--- src/rtl/alu_op_decoder.sv ---
// Registered RV32I decode stage in front of the ALU: maps an instruction and its
// operands to an ALU control code plus arguments, behind a 2-entry skid buffer.
module alu_op_decoder #(
   parameter int XLEN = 32
) (
   input  logic            clk,
   input  logic            rst_n,
   input  logic            in_valid,
   output logic            in_ready,
   input  logic [31:0]     instr,
   input  logic [XLEN-1:0] pc,
   input  logic [XLEN-1:0] rs1_data,
   input  logic [XLEN-1:0] rs2_data,
   output logic            out_valid,
   input  logic            out_ready,
   output logic [3:0]      alu_ctrl,
   output logic [XLEN-1:0] arg1,
   output logic [XLEN-1:0] arg2,
   output logic            cmp_sel,
   output logic            illegal
);

   localparam logic [3:0] ALU_ADD  = 4'b0000;
   localparam logic [3:0] ALU_SUB  = 4'b0001;
   localparam logic [3:0] ALU_SRL  = 4'b0010;
   localparam logic [3:0] ALU_SRA  = 4'b0011;
   localparam logic [3:0] ALU_SLL  = 4'b0100;
   localparam logic [3:0] ALU_XOR  = 4'b0101;
   localparam logic [3:0] ALU_OR   = 4'b0110;
   localparam logic [3:0] ALU_AND  = 4'b0111;
   localparam logic [3:0] ALU_CMPU = 4'b1000;
   localparam logic [3:0] ALU_CMPS = 4'b1001;

   localparam logic [6:0] OPC_OP     = 7'b0110011;
   localparam logic [6:0] OPC_OP_IMM = 7'b0010011;
   localparam logic [6:0] OPC_LUI    = 7'b0110111;
   localparam logic [6:0] OPC_AUIPC  = 7'b0010111;
   localparam logic [6:0] OPC_LOAD   = 7'b0000011;
   localparam logic [6:0] OPC_STORE  = 7'b0100011;

   localparam logic [6:0] F7_BASE = 7'b0000000;
   localparam logic [6:0] F7_ALT  = 7'b0100000;

   typedef struct packed {
      logic [3:0]      alu_ctrl;
      logic [XLEN-1:0] arg1;
      logic [XLEN-1:0] arg2;
      logic            cmp_sel;
      logic            illegal;
   } dec_t;

   logic [6:0]      opcode;
   logic [2:0]      funct3;
   logic [6:0]      funct7;
   logic [XLEN-1:0] imm_i;
   logic [XLEN-1:0] imm_s;
   logic [XLEN-1:0] imm_u;
   logic [XLEN-1:0] shamt;
   dec_t            dec;

   assign opcode = instr[6:0];
   assign funct3 = instr[14:12];
   assign funct7 = instr[31:25];
   assign imm_i  = {{(XLEN-12){instr[31]}}, instr[31:20]};
   assign imm_s  = {{(XLEN-12){instr[31]}}, instr[31:25], instr[11:7]};
   assign imm_u  = {instr[31:12], 12'b0};
   assign shamt  = {{(XLEN-5){1'b0}}, instr[24:20]};

   // Register-index fields are resolved upstream; only their operand values arrive here.
   logic unused_reg_fields;
   assign unused_reg_fields = ^instr[19:15];

   function automatic logic [3:0] f3_ctrl(input logic [2:0] f3, input logic alt);
      logic [3:0] code;
      case (f3)
         3'b000:  code = alt ? ALU_SUB : ALU_ADD;
         3'b001:  code = ALU_SLL;
         3'b010:  code = ALU_CMPS;
         3'b011:  code = ALU_CMPU;
         3'b100:  code = ALU_XOR;
         3'b101:  code = alt ? ALU_SRA : ALU_SRL;
         3'b110:  code = ALU_OR;
         default: code = ALU_AND;
      endcase
      return code;
   endfunction

   always_comb begin
      // NOTE: every field gets a default before the case so no path infers a latch.
      dec = '0;
      case (opcode)
         OPC_OP: begin
            dec.alu_ctrl = f3_ctrl(funct3, funct7[5]);
            dec.cmp_sel  = (funct3 == 3'b010) || (funct3 == 3'b011);
            dec.arg1     = rs1_data;
            dec.arg2     = rs2_data;
            dec.illegal  = !((funct7 == F7_BASE) ||
                             ((funct7 == F7_ALT) && ((funct3 == 3'b000) || (funct3 == 3'b101))));
         end
         OPC_OP_IMM: begin
            dec.alu_ctrl = f3_ctrl(funct3, (funct3 == 3'b101) && funct7[5]);
            dec.cmp_sel  = (funct3 == 3'b010) || (funct3 == 3'b011);
            dec.arg1     = rs1_data;
            dec.arg2     = ((funct3 == 3'b001) || (funct3 == 3'b101)) ? shamt : imm_i;
            dec.illegal  = ((funct3 == 3'b001) && (funct7 != F7_BASE)) ||
                           ((funct3 == 3'b101) && (funct7 != F7_BASE) && (funct7 != F7_ALT));
         end
         OPC_LUI: begin
            dec.arg2 = imm_u;
         end
         OPC_AUIPC: begin
            dec.arg1 = pc;
            dec.arg2 = imm_u;
         end
         OPC_LOAD: begin
            dec.arg1 = rs1_data;
            dec.arg2 = imm_i;
         end
         OPC_STORE: begin
            dec.arg1 = rs1_data;
            dec.arg2 = imm_s;
         end
         default: dec.illegal = 1'b1;
      endcase
      // Unsupported encodings still flow downstream, but with a clean zero payload.
      if (dec.illegal) begin
         dec         = '0;
         dec.illegal = 1'b1;
      end
   end

   dec_t out_q, out_d, skid_q, skid_d;
   logic out_valid_q, out_valid_d;
   logic skid_valid_q, skid_valid_d;
   logic in_ready_q;
   logic accept, consume;

   assign accept  = in_valid && in_ready_q;
   assign consume = out_valid_q && out_ready;

   always_comb begin
      out_d        = out_q;
      out_valid_d  = out_valid_q;
      skid_d       = skid_q;
      skid_valid_d = skid_valid_q;
      if (consume && skid_valid_q) begin
         out_d        = skid_q;
         skid_valid_d = 1'b0;
      end else if (accept && (!out_valid_q || consume)) begin
         out_d       = dec;
         out_valid_d = 1'b1;
      end else if (accept) begin
         skid_d       = dec;
         skid_valid_d = 1'b1;
      end else if (consume) begin
         out_valid_d = 1'b0;
      end
   end

   // NOTE: sequential state uses non-blocking assignments so all registers update together.
   always_ff @(posedge clk) begin
      if (!rst_n) begin
         out_q        <= '0;
         out_valid_q  <= 1'b0;
         skid_valid_q <= 1'b0;
         in_ready_q   <= 1'b0;
      end else begin
         out_q        <= out_d;
         out_valid_q  <= out_valid_d;
         skid_valid_q <= skid_valid_d;
         in_ready_q   <= !skid_valid_d;
      end
   end

   // NOTE: skid payload needs no reset; it is never observed unless skid_valid_q is set.
   always_ff @(posedge clk) begin
      skid_q <= skid_d;
   end

   assign in_ready  = in_ready_q;
   assign out_valid = out_valid_q;
   assign alu_ctrl  = out_q.alu_ctrl;
   assign arg1      = out_q.arg1;
   assign arg2      = out_q.arg2;
   assign cmp_sel   = out_q.cmp_sel;
   assign illegal   = out_q.illegal;

endmodule

--- config.mk ---
export PLATFORM = ihp-sg13g2
export DESIGN_NAME = alu_op_decoder
export DESIGN_NICKNAME = d
export VERILOG_FILES = /design/src/rtl/alu_op_decoder.sv
export SDC_FILE = /design/constraint.sdc
export NUM_CORES = 1
export LEC_CHECK = 0
export BUFFER_PORTS_ARGS = -buffer_cell sg13g2_buf_2
export CAP_MARGIN = 20
export CORE_UTILIZATION = 56
export CTS_BUF_LIST = sg13g2_buf_8
export DETAILED_ROUTE_END_ITERATION = 7
export PLACE_DENSITY = 0.95
export SYNTH_ARGS = -nofsm -noshare
export SYNTH_HDL_FRONTEND = slang
export SYNTH_SLANG_ARGS = --single-unit
--- constraint.sdc ---
create_clock -name clk -period 1.5 [get_ports clk]
set_input_delay 0 -clock clk [delete_from_list [all_inputs] [get_ports clk]]
set_output_delay 0 -clock clk [all_outputs]
set_load 0.02 [all_outputs]
==> results of run 1 <==
-- worst max-delay path by stage --
stage	start	cells past startpoint	to	slack, ns
after CTS	in_ready	6	arg1[23]	0.03
after detailed placement	out_valid	7	arg1[23]	0.04
after floorplan	out_valid	6	skid_q[0]	0.32
after global placement	out_valid	7	arg1[29]	0.14
final	instr[14]	8	arg1[0]	0.009
after global routing	instr[14]	8	arg1[1]	-0.06
-- tightest hold or removal path: stages --
cell and delay (ns):
buf_2 0.06, a22oi_1 0.12, o21ai_1 0.10
-- power groups by stage --
stage / logic, mW / registers (mW) / clock network (mW)
final: 0.797 / 5.34 / 3.76
after global routing: 0.858 / 5.35 / 3.94
after CTS: 0.737 / 5.34 / 3.66
after detailed placement: 0.658 / 5.38 / 0
after global placement: 0.638 / 5.38 / 0
after floorplan: 0.358 / 5.41 / 0
-- registers in the layout (all words and copies together), names as in the netlist --
signal,cells
skid_valid_q,1
out_valid,1
skid_q,69
arg2,32
alu_ctrl,4
illegal,1
arg1,32
in_ready,1
-- cell usage in the layout (no fill, tap or decap), types with 4 or more instances in the layout --
cell,netlist,final
dlygate4sd3_1,0,67
dfrbpq_1,141,141
nand2b_1,28,27
nor2b_2,30,31
nand3b_1,21,21
nand2_1,75,74
nor2b_1,9,8
nor2_1,14,14
inv_1,39,52
a22oi_1,66,66
nor4_1,21,21
o21ai_1,145,145
buf_1,46,103
a21o_1,9,9
tiehi,1,141
a21oi_1,73,73
nand4_1,17,17
buf_2,22,220
buf_8,11,57
nand3_1,15,15
a221oi_1,22,22
mux2_1,11,11
and3_1,5,4
-- what timing repair did --
item | in CTS | in global routing
setup endpoints to repair | 1 | 62
setup buffers | 0 | 7
gates resized for setup | 1 | 10
pin swaps | 0 | 3
hold buffers | 67 | 0
endpoints found under the hold margin | 44 | 0
-- logic make-up (layout without fill, tap and decap cells) --
logic type | count (synthesis) | count (layout)
other | 1 | 141
DFF | 141 | 141
AOI/OAI and AO/OA | 315 | 315
muxes | 11 | 11
buffers and inverters | 130 | 500
and+or+nand+nor | 249 | 249
xor gates and xnor gates | 2 | 2
-- final cells by class --
cell class,count,area share [%]
Sequential cell,141,36.0
Multi-Input combinational cell,577,30.1
Inverter,39,1.11
Clock inverter,13,0.369
Timing Repair Buffer,399,21.1
Clock buffer,49,6.02
Tie cell,141,5.33
-- per-layer routing --
metal	vias up	wire, um	part of all wire (%)	global-route usage [%]
Metal5	-	68	0.15	0
Metal4	10	6830	15	4.24
Metal3	823	16600	37	20.7
Metal2	4150	20700	47	40.9
Metal1	4017	-	-	-
==> summary.md, run 1 <==
| Metric | Value |
|---|---|
| IO Port Bufs | approximately 200 |
| Post-synth top cells | 145 x o21ai_1, 141 x dfrbpq_1, 75 x nand2_1 |
| Overall Global Routing Usage | between 10% and 20% |
| Crit-path cells | dlygate4sd3_1 -> buf_2 -> xnor2_1 -> a21o_1 -> a221oi_1 -> a21o_1 -> buf_1 -> nor2b_1 |
| Sequential area share after synthesis | between 40% and 50% |
| Fin nets | 1480 |
| Hold endpoint | skid_q[40] |
| Final setup vio count | 0 |
| YS warnings | 1 |
| Area occupied by multi-input gates | roughly 5800 um2 |
| Final Cycle Share | 99.4% |
| DR vias | 9000 |
| Pre-CTS setup slack | roughly 0.037 ns |
| CP top delay family | buffers and inverters |
| Placed Cells | 1223 |
| Number of H-tree levels | 5 |
| Area Overhead vs Synth | 38.5% |
| Leak Pwr | just under 500 nW |
| Die area | between 30000 and 40000 um2 |
| Largest stage delay, worst path | approximately 0.36 ns |
| Mean post-synth cell area | around 16 um2 |
| Worst r2r path cells | 6 |
| Post-DR wirelength/cell | approximately 33 um |
| Die W | around 190 um |
| Reg area | approximately 7000 um2 |
| Failing checks | max-fanout violations |
| GRT overflow | 0 |
| Cells on Worst Hold Path | 3 |
| Clock latency on the worst-skew pair | between 0.3 and 0.4 ns |
| Most common cell on crit path | a21o_1 |
| Xor/xnor share of the synthesized area | less than 1% |
| Initial antenna violation count | 0 |
| Mapped Area | approximately 14000 um2 |
| Outcome | finished with violations |
| Worst setup EP type | register |
| Die Ht | just under 200 um |
| WL final | between 40000 and 50000 um |
| Area leader, netlist | dfrbpq_1 |
| Share of the synthesized area in the top cell type | between 40 and 50% |
| CTS tree | done |
| Largest net degree at the start of global routing | 17 |
| Max-fanout violation count | 1 |
| Post-synthesis register bit count | 141 |
| Post-layout util | between 70% and 80% |
| FF-to-FF End | arg1[23] |
| Initial DRC count | around 960 |
| Clock network power share | roughly 38% |
| Ant diodes | 0 |
| Peak supply drop | 34.2 mV |
| Hold/Removal Path Class | in -> reg |
| CTS Buf Count | 49 |
| Yosys cell types | 32 |
| Largest family of logic cells by synthesized area | compound AO/OA/AOI/OAI gates |
| Worst clock skew | about 0.011 ns |
| Switching power | 1.86 mW |
| Reg2reg start | skid_valid_q |
| Dominant cells by area after synthesis | dfrbpq_1 50%, o21ai_1 9.5%, a22oi_1 5.2%, a21oi_1 4.8%, nand2_1 3.9% |
| Final Critical Period | 1.49 ns |
| Layout cell share with drive strength beyond 1 | a little under a quarter |
| Cell-internal power | roughly 8 mW |
| FILL cells | around 880 |
| Min-delay src | rs1_data[6] |
| Vias per cell | between 6 and 7 |
| Vias in the first global route | between 8000 and 9000 |
| Comb power frac | between 8 and 9% |
| Tightest Pin Transition | around 0.30 ns |
| Tap cells | 0 |
| Slew headroom | ~90% |
| Worst Path Buf+Inv | 3 |
| Worst Path Required | ~1.7 ns |
| Post-detail-place hpwl | about 28000 um |
| Register clock-pin slew on the reported worst setup and hold paths | about 0.030 ns |
| Design area | 19200 um2 |
| First-pass GRT wire length | between 60000 and 70000 um |
| Initial Util | 57.0% |
| Count leader, synth | o21ai_1 |
| Max Root-Sink Buffers | 3 |
| RSZ-0062 raised after global routing | true |
| Fin cells | 1359 |
| Max Fanout on Critical Path | 8 |
| Crit-path slowest cell | dlygate4sd3_1 |
| CP Launch Type | input pin |
| Hold Vio Cnt, Final | 0 |
| FP Rows | between 40 and 50 |
| Hold_ws | between 0.01 and 0.015 ns |
| Post-route DRC | 0 |
| Crit Path Class | in -> reg |
| Placed inst area | between 15000 and 20000 um2 |
| Ys flop type | dfrbpq_1 |
| GP Congestion | between 0.6 and 0.7 |
| Cells after synthesis | approximately 850 |
| Fmax achieved | between 600 and 700 MHz |
| Tot Pwr | about 10 mW |
| Post-synthesis simple-gate area fraction | approximately 17% |
| Post-synthesis mux area share | about 1.4% |
| Io pins | a little over 200 |
| Count of pins over their slew limit | 0 |
| Post-Route Setup TNS | 0 ns |
| PD cells | roughly 520 nW/um2 |
| Crit path DAT | around 1.7 ns |
| R2R Setup Slk | roughly 0.080 ns |
| Area fraction in compound gates after synthesis | between 20% and 30% |
| Max_cap viols | 0 |
| CTS root buffer | buf_8 |
| Sink Count | between 100 and 150 |
| Seq pwr share | 54.0% |
| TritonRoute pass-1 iters | 5 |
| Setup ws final | slightly above 0.009 ns |
| Final ANT Viol Nets | 0 |
| Sw frac | approximately a fifth |
| Core area | around 24000 um2 |
Note: power is estimated with default switching activity, not from simulation.
==> run 2: changes to the inputs <==
--- a/config.mk
+++ b/config.mk
@@ -7,10 +7,10 @@
 export LEC_CHECK = 0
 export BUFFER_PORTS_ARGS = -buffer_cell sg13g2_buf_2
 export CAP_MARGIN = 20
-export CORE_UTILIZATION = 56
+export CORE_UTILIZATION = 40
 export CTS_BUF_LIST = sg13g2_buf_8
 export DETAILED_ROUTE_END_ITERATION = 7
-export PLACE_DENSITY = 0.95
+export PLACE_DENSITY = 0.74
 export SYNTH_ARGS = -nofsm -noshare
 export SYNTH_HDL_FRONTEND = slang
 export SYNTH_SLANG_ARGS = --single-unit
==> summary.md, run 2 (synthesis gave the netlist of run 1 again) <==
| Metric | Value |
|---|---|
| Crit Path Class | reg -> reg |
| TritonRoute pass-1 iters | 5 (unchanged) |
| RSZ-0062 raised after global routing | false |
| Vias in the first global route | 7891 (-8.9%) |
| Commonest non-fill, non-tap cell in the layout | buf_2 |
| Largest stage delay, worst path | 0.23 ns (-0.13 ns) |
| Metal3 routed WL | 16100 um (-2.8%) |
| Max_cap viols | 0 (unchanged) |
| Switching power | 1.71 mW (-8.0%) |
| Area Overhead vs Synth | 38.1% |
| Fin cells | 1359 (unchanged) |
| Max Root-Sink Buffers | 3 (unchanged) |
| PD cells | 509 nW/um2 (-1.3%) |
| Initial antenna violation count | 0 (unchanged) |
| Ant diodes | 0 (unchanged) |
| Crit-path slowest cell | dfrbpq_1 |
| Post-layout util | 56.8% (-22 points) |
| Hold Vio Cnt, Final | 0 (unchanged) |
| Highest Signal Layer | Metal4 |
| Die area | 48900 um2 (+32%) |
| GRT overflow | 0 (unchanged) |
| IO Port Bufs | 203 (unchanged) |
| Clock network power share | 37.4% (-0.6 points) |
| Worst clock skew | 0.00669 ns (-0.00474 ns) |
| Placed Cells | 1229 (+0.49%) |
| Die W | 221 um (+15%) |
| Post-DR wirelength/cell | 26.9 um (-17%) |
| Failing checks | max-fanout violations |
| Layout cell share with drive strength beyond 1 | 22.9% (-0.44 points) |
| Leak Pwr | 1040 nW (+110%) |
| Design area | 19100 um2 (-0.26%) |
| Crit-path cells | a22oi_1 -> nor2_1 -> buf_1 -> buf_1 -> buf_1 -> o21ai_1 -> a21oi_1 |
| Slew headroom | 88.1% (-0.090 points) |
| Post-route DRC | 0 (unchanged) |
| Comb power frac | 7.7% (-0.4 points) |
| Post-detail-place hpwl | 28200 um (+0.72%) |
| Number of H-tree levels | 5 (unchanged) |
| Most common cell on crit path | buf_1 |
| GP Congestion | 0.586 (-4.4%) |
| CTS root buffer | buf_8 |
| Hold/Removal Path Class | in -> reg |
| Initial Util | 41.1% (-16 points) |
| DR vias | 7991 (-11%) |
| FP Rows | 48 (+17%) |
| Die Ht | 221 um (+15%) |
| Tightest Pin Transition | 0.299 ns (+0.00226 ns) |
| Vias per cell | 5.88 (-11%) |
| CP top delay family | buffers and inverters |
| Cell-internal power | 8.04 mW (about the same) |
| WL final | 36600 um (-17%) |
| Placed inst area | 16800 um2 (+0.15%) |
| Register clock-pin slew on the reported worst setup and hold paths | 0.03 ns (about the same) |
| Metal4 WL | 1980 um (-71%) |
| CTS Buf Count | 49 (unchanged) |
| Final Critical Period | 1.38 ns (-0.113 ns) |
| Worst Path Required | 1.67 ns (about the same) |
| Outcome | finished with violations |
| Worst setup EP type | register |
| Tot Pwr | 9.75 mW (-1.6%) |
| Seq pwr share | 54.9% (+0.9 points) |
| Sink Count | 141 (unchanged) |
| Core area | 33700 um2 (+39%) |
| Final ANT Viol Nets | 0 (unchanged) |
| Clock latency on the worst-skew pair | 0.30 ns (about the same) |
| Overall Global Routing Usage | 9.77% (-6.0 points) |
| Final setup vio count | 0 (unchanged) |
| Io pins | 204 (unchanged) |
| Tap cells | 0 (unchanged) |
| Final Cycle Share | 91.8% (-7.6 points) |
| Largest net degree at the start of global routing | 17 (unchanged) |
| Sw frac | 17.5% (-1.2 points) |
| Worst Path Buf+Inv | 3 (unchanged) |
| CP Launch Type | register |
| CTS tree | done |
| Max-fanout violation count | 1 (unchanged) |
| Peak supply drop | 8.18 mV (-76%) |
| Max FFs per register | 69 (unchanged) |
| Crit path DAT | 1.55 ns (-0.12 ns) |
| Most frequent cells in the layout | 219 x buf_2, 145 x o21ai_1, 141 x dfrbpq_1, 141 x tiehi, 105 x buf_1 |
| FILL cells | 1796 (+100%) |
| Fmax achieved | 726 MHz (+8.2%) |
| Count of pins over their slew limit | 0 (unchanged) |
| Post-Route Setup TNS | 0 ns (unchanged) |
| First-pass GRT wire length | 54900 um (-15%) |
| Fin nets | 1480 (unchanged) |
| Wire length on Metal2 | 18500 um (-11%) |
| Biggest register | skid_q |
| Initial DRC count | 476 (-51%) |
| Max Fanout on Critical Path | 8 (unchanged) |
run 2: through the flow:
stage | setup slack [ns] | hold slack, ns
floorplan | 0.322 | 0.102
global placement | 0.151 | 0.193
detailed placement | 0.122 | 0.200
CTS | 0.0700 | 0.00345
global route | 0.00343 | 0.00197
finish | 0.122 | 0.0217
run 2: path summary, 6_finish.rpt:
path	from	to	slack (ns)	cells after the start
min reg2reg	skid_q[13]	skid_q[13]	0.28	2
max reg2reg	in_ready	arg2[6]	0.12	7
max	in_ready	arg2[6]	0.12	7
min	pc[5]	skid_q[39]	0.02	3
run 2: cell type report:
class                   count  area [um2]  area share (%)
repair buffers            399        4000            20.9
multi-input cells         577        5770            30.1
inverters                  39         212            1.11
clock inverters            13        70.8           0.370
clock buffers              49        1160            6.04
tie cells                 141        1020            5.35
flip-flops and latches    141        6910            36.1
run 2: power by group through the flow:
stage               clock network (mW)  logic [mW]  registers, mW
global route                      3.86       0.826           5.36
global placement                     0       0.652           5.38
CTS                               3.67       0.738           5.35
finish                            3.65       0.755           5.35
floorplan                            0       0.358           5.41
detailed placement                   0       0.663           5.39
run 2: timing repair:
action                     4_1_cts  5_1_grt
hold buffers                    67        0
resized for setup                0        1
setup buffers                    0        1
setup endpoints to repair        0       14
hold endpoints to repair        40        0
run 2: per-layer routing:
metal / track usage, % / up-vias
Metal1: - / 4019
Metal2: 24.3 / 3661
Metal3: 15.4 / 311
Metal4: 0.386 / 0
Metal5: 0 / -
run 2: worst min-delay path, delay by kind of cell:
kind	cells	cell delay [ns]
AO/OA/AOI/OAI	2	0.22
buffers and inverters	1	0.06
==> run 3: changes to the inputs <==
==> constraint.sdc (replaced) <==
create_clock -name clk -period 1.65 [get_ports clk]
set_input_delay 0 -clock clk [delete_from_list [all_inputs] [get_ports clk]]
set_output_delay 0 -clock clk [all_outputs]
set_load 0.02 [all_outputs]
==> summary.md, run 3 (synthesis gave the netlist of run 1 again) <==
| Metric | Value |
|---|---|
| Outcome | finished with violations |
| Failing checks | max-fanout violations |
| CTS tree | done |
| Min-delay src | pc[3] |
| Layout cell share with drive strength beyond 1 | 22.7% (-0.14 points) |
| Hold_ws | 0.00595 ns (-0.0158 ns) |
| Die area | 48900 um2 (unchanged) |
| RSZ-0062 raised after global routing | false |
| Tap cells | 0 (unchanged) |
| Metal3 routed WL | 15800 um (-2.1%) |
| Peak supply drop | 9.90 mV (+21%) |
| Most frequent cells in the layout | 220 x buf_2, 145 x o21ai_1, 141 x dfrbpq_1, 141 x tiehi, 100 x buf_1 |
| Crit path DAT | 1.64 ns (+0.09 ns) |
| Vias in the first global route | 7841 (-0.63%) |
| Hold/Removal Path Class | in -> reg |
| Hold Vio Cnt, Final | 0 (unchanged) |
| Worst r2r path cells | 5 (-2) |
| Initial Util | 41.1% (unchanged) |
| WL final | 36900 um (+0.86%) |
| Die Ht | 221 um (unchanged) |
| Metal4 WL | 1900 um (-3.9%) |
| Ant diodes | 0 (unchanged) |
| Sink Count | 141 (unchanged) |
| Die W | 221 um (unchanged) |
| Max_cap viols | 0 (unchanged) |
| Vias per cell | 5.80 (-1.4%) |
| Post-detail-place hpwl | 28000 um (-0.54%) |
| Clock latency on the worst-skew pair | 0.31 ns (about the same) |
| Area Overhead vs Synth | 37.1% |
| Register clock-pin slew on the reported worst setup and hold paths | 0.02 ns (about the same) |
| Reg2reg start | out_valid |
| Max Root-Sink Buffers | 3 (unchanged) |
| Slew headroom | 82.5% (-5.6 points) |
| Worst setup EP type | register |
| PD cells | 467 nW/um2 (-8.2%) |
| Largest net degree at the start of global routing | 17 (unchanged) |
| Placed Cells | 1222 (-0.57%) |
| First-pass GRT wire length | 55200 um (+0.58%) |
| Max-fanout violation count | 1 (unchanged) |
| Max FFs per register | 69 (unchanged) |
| Largest stage delay, worst path | 0.31 ns (+0.08 ns) |
| Wire length on Metal2 | 19200 um (+3.9%) |
| Worst clock skew | 0.00708 ns (+0.000388 ns) |
| Post-Route Setup TNS | 0 ns (unchanged) |
| CTS root buffer | buf_8 |
| Fmax achieved | 680 MHz (-6.3%) |
| Post-route DRC | 0 (unchanged) |
| Overall Global Routing Usage | 9.85% (+0.083 points) |
| Crit-path slowest cell | nand2b_1 |
| Worst Path Required | 1.82 ns (+0.15 ns) |
| Design area | 19000 um2 (-0.73%) |
| FF-to-FF End | skid_q[48] |
| Pre-CTS setup slack | 0.194 ns (+0.0725 ns) |
| R2R Setup Slk | 0.18 ns (+0.06 ns) |
| FP Rows | 48 (unchanged) |
| CTS Buf Count | 49 (unchanged) |
| Core area | 33700 um2 (unchanged) |
| Commonest non-fill, non-tap cell in the layout | buf_2 |
| Post-DR wirelength/cell | 27.3 um (+1.5%) |
| Setup ws final | 0.180 ns (+0.0572 ns) |
| Initial DRC count | 526 (+11%) |
| Crit Path Class | reg -> reg |
| DR vias | 7825 (-2.1%) |
| IO Port Bufs | 203 (unchanged) |
| Leak Pwr | 1050 nW (+0.13%) |
| Post-CTS Setup Repair Bufs | 0 (unchanged) |
| Cells on Worst Hold Path | 3 (unchanged) |
| GRT overflow | 0 (unchanged) |
| Count of pins over their slew limit | 0 (unchanged) |
| Placed inst area | 16700 um2 (-0.67%) |
| Fin nets | 1471 (-0.61%) |
| Number of H-tree levels | 5 (unchanged) |
| Final ANT Viol Nets | 0 (unchanged) |
| GP Congestion | 0.585 (-0.19%) |
| TritonRoute pass-1 iters | 5 (unchanged) |
| Final Critical Period | 1.47 ns (+0.0928 ns) |
| CP Launch Type | register |
| Final setup vio count | 0 (unchanged) |
| Tightest Pin Transition | 0.438 ns (+0.139 ns) |
| Final Cycle Share | 89.1% (-2.7 points) |
| Max Fanout on Critical Path | 8 (unchanged) |
| Hold endpoint | skid_q[37] |
| Fin cells | 1350 (-0.66%) |
| Initial antenna violation count | 0 (unchanged) |
| Biggest register | skid_q |
| Crit-path cells | nor2b_1 -> and3_1 -> nand2b_1 -> buf_1 -> o21ai_1 |
| Io pins | 204 (unchanged) |
==> run 3: cell types whose count changed in the layout (fill, tap and decap cells not counted) <==
cell	before	now
dlygate4sd3_1	67	66
buf_2	219	220
buf_1	105	100
buf_8	54	50
or2_2	1	0
or2_1	3	4
==> run 3: final cells by class <==
cell class / instances / area, um2
clock buffers: 49 / 1160
clock inverters: 13 / 70.8
fillers: 1820 / 14700
inverters: 39 / 212
multi-input cells: 577 / 5770
flip-flops and latches: 141 / 6910
tie cells: 141 / 1020
repair buffers: 390 / 3870
==> run 3: through the flow <==
stage	utilization (%)	total power [mW]
after global routing	56.4	9.13
after CTS	56.4	8.89
final	56.4	8.88
after detailed placement	49.5	5.50
after floorplan	-	5.24
after global placement	49.5	5.48
==> run 3: worst max path at each step <==
stage | to | cells past startpoint | startpoint
after floorplan | skid_q[0] | 6 | out_valid
after global placement | skid_q[46] | 5 | out_valid
after detailed placement | skid_q[46] | 5 | out_valid
after CTS | skid_q[47] | 5 | out_valid
after global routing | skid_q[48] | 5 | out_valid
final | skid_q[48] | 5 | out_valid
==> run 3: critical path, delay by kind of cell, from the launching register on <==
kind	cells	cell delay (ns)
buffers and inverters	1	0.21
and+or+nand+nor	3	0.77
AOI/OAI and AO/OA	1	0.12
DFF	1	0.23
==> run 3: timing repair <==
action | 4_1_cts | 5_1_grt
endpoints found under the hold margin | 42 | 0
gates resized for setup | 0 | 0
hold buffers | 66 | 0
==> run 3: where the power goes <==
part	switching [mW]	total, mW	internal [mW]
clock network	1.14	3.34	2.19
registers	0.0523	4.86	4.81
logic	0.380	0.680	0.299
total	1.57	8.88	7.30
==> run 3: routing by layer <==
metal,part of all wire (%),track usage (%)
Metal2,52,24.7
Metal3,43,15.1
Metal4,5.1,0.620
Metal5,0.014,0
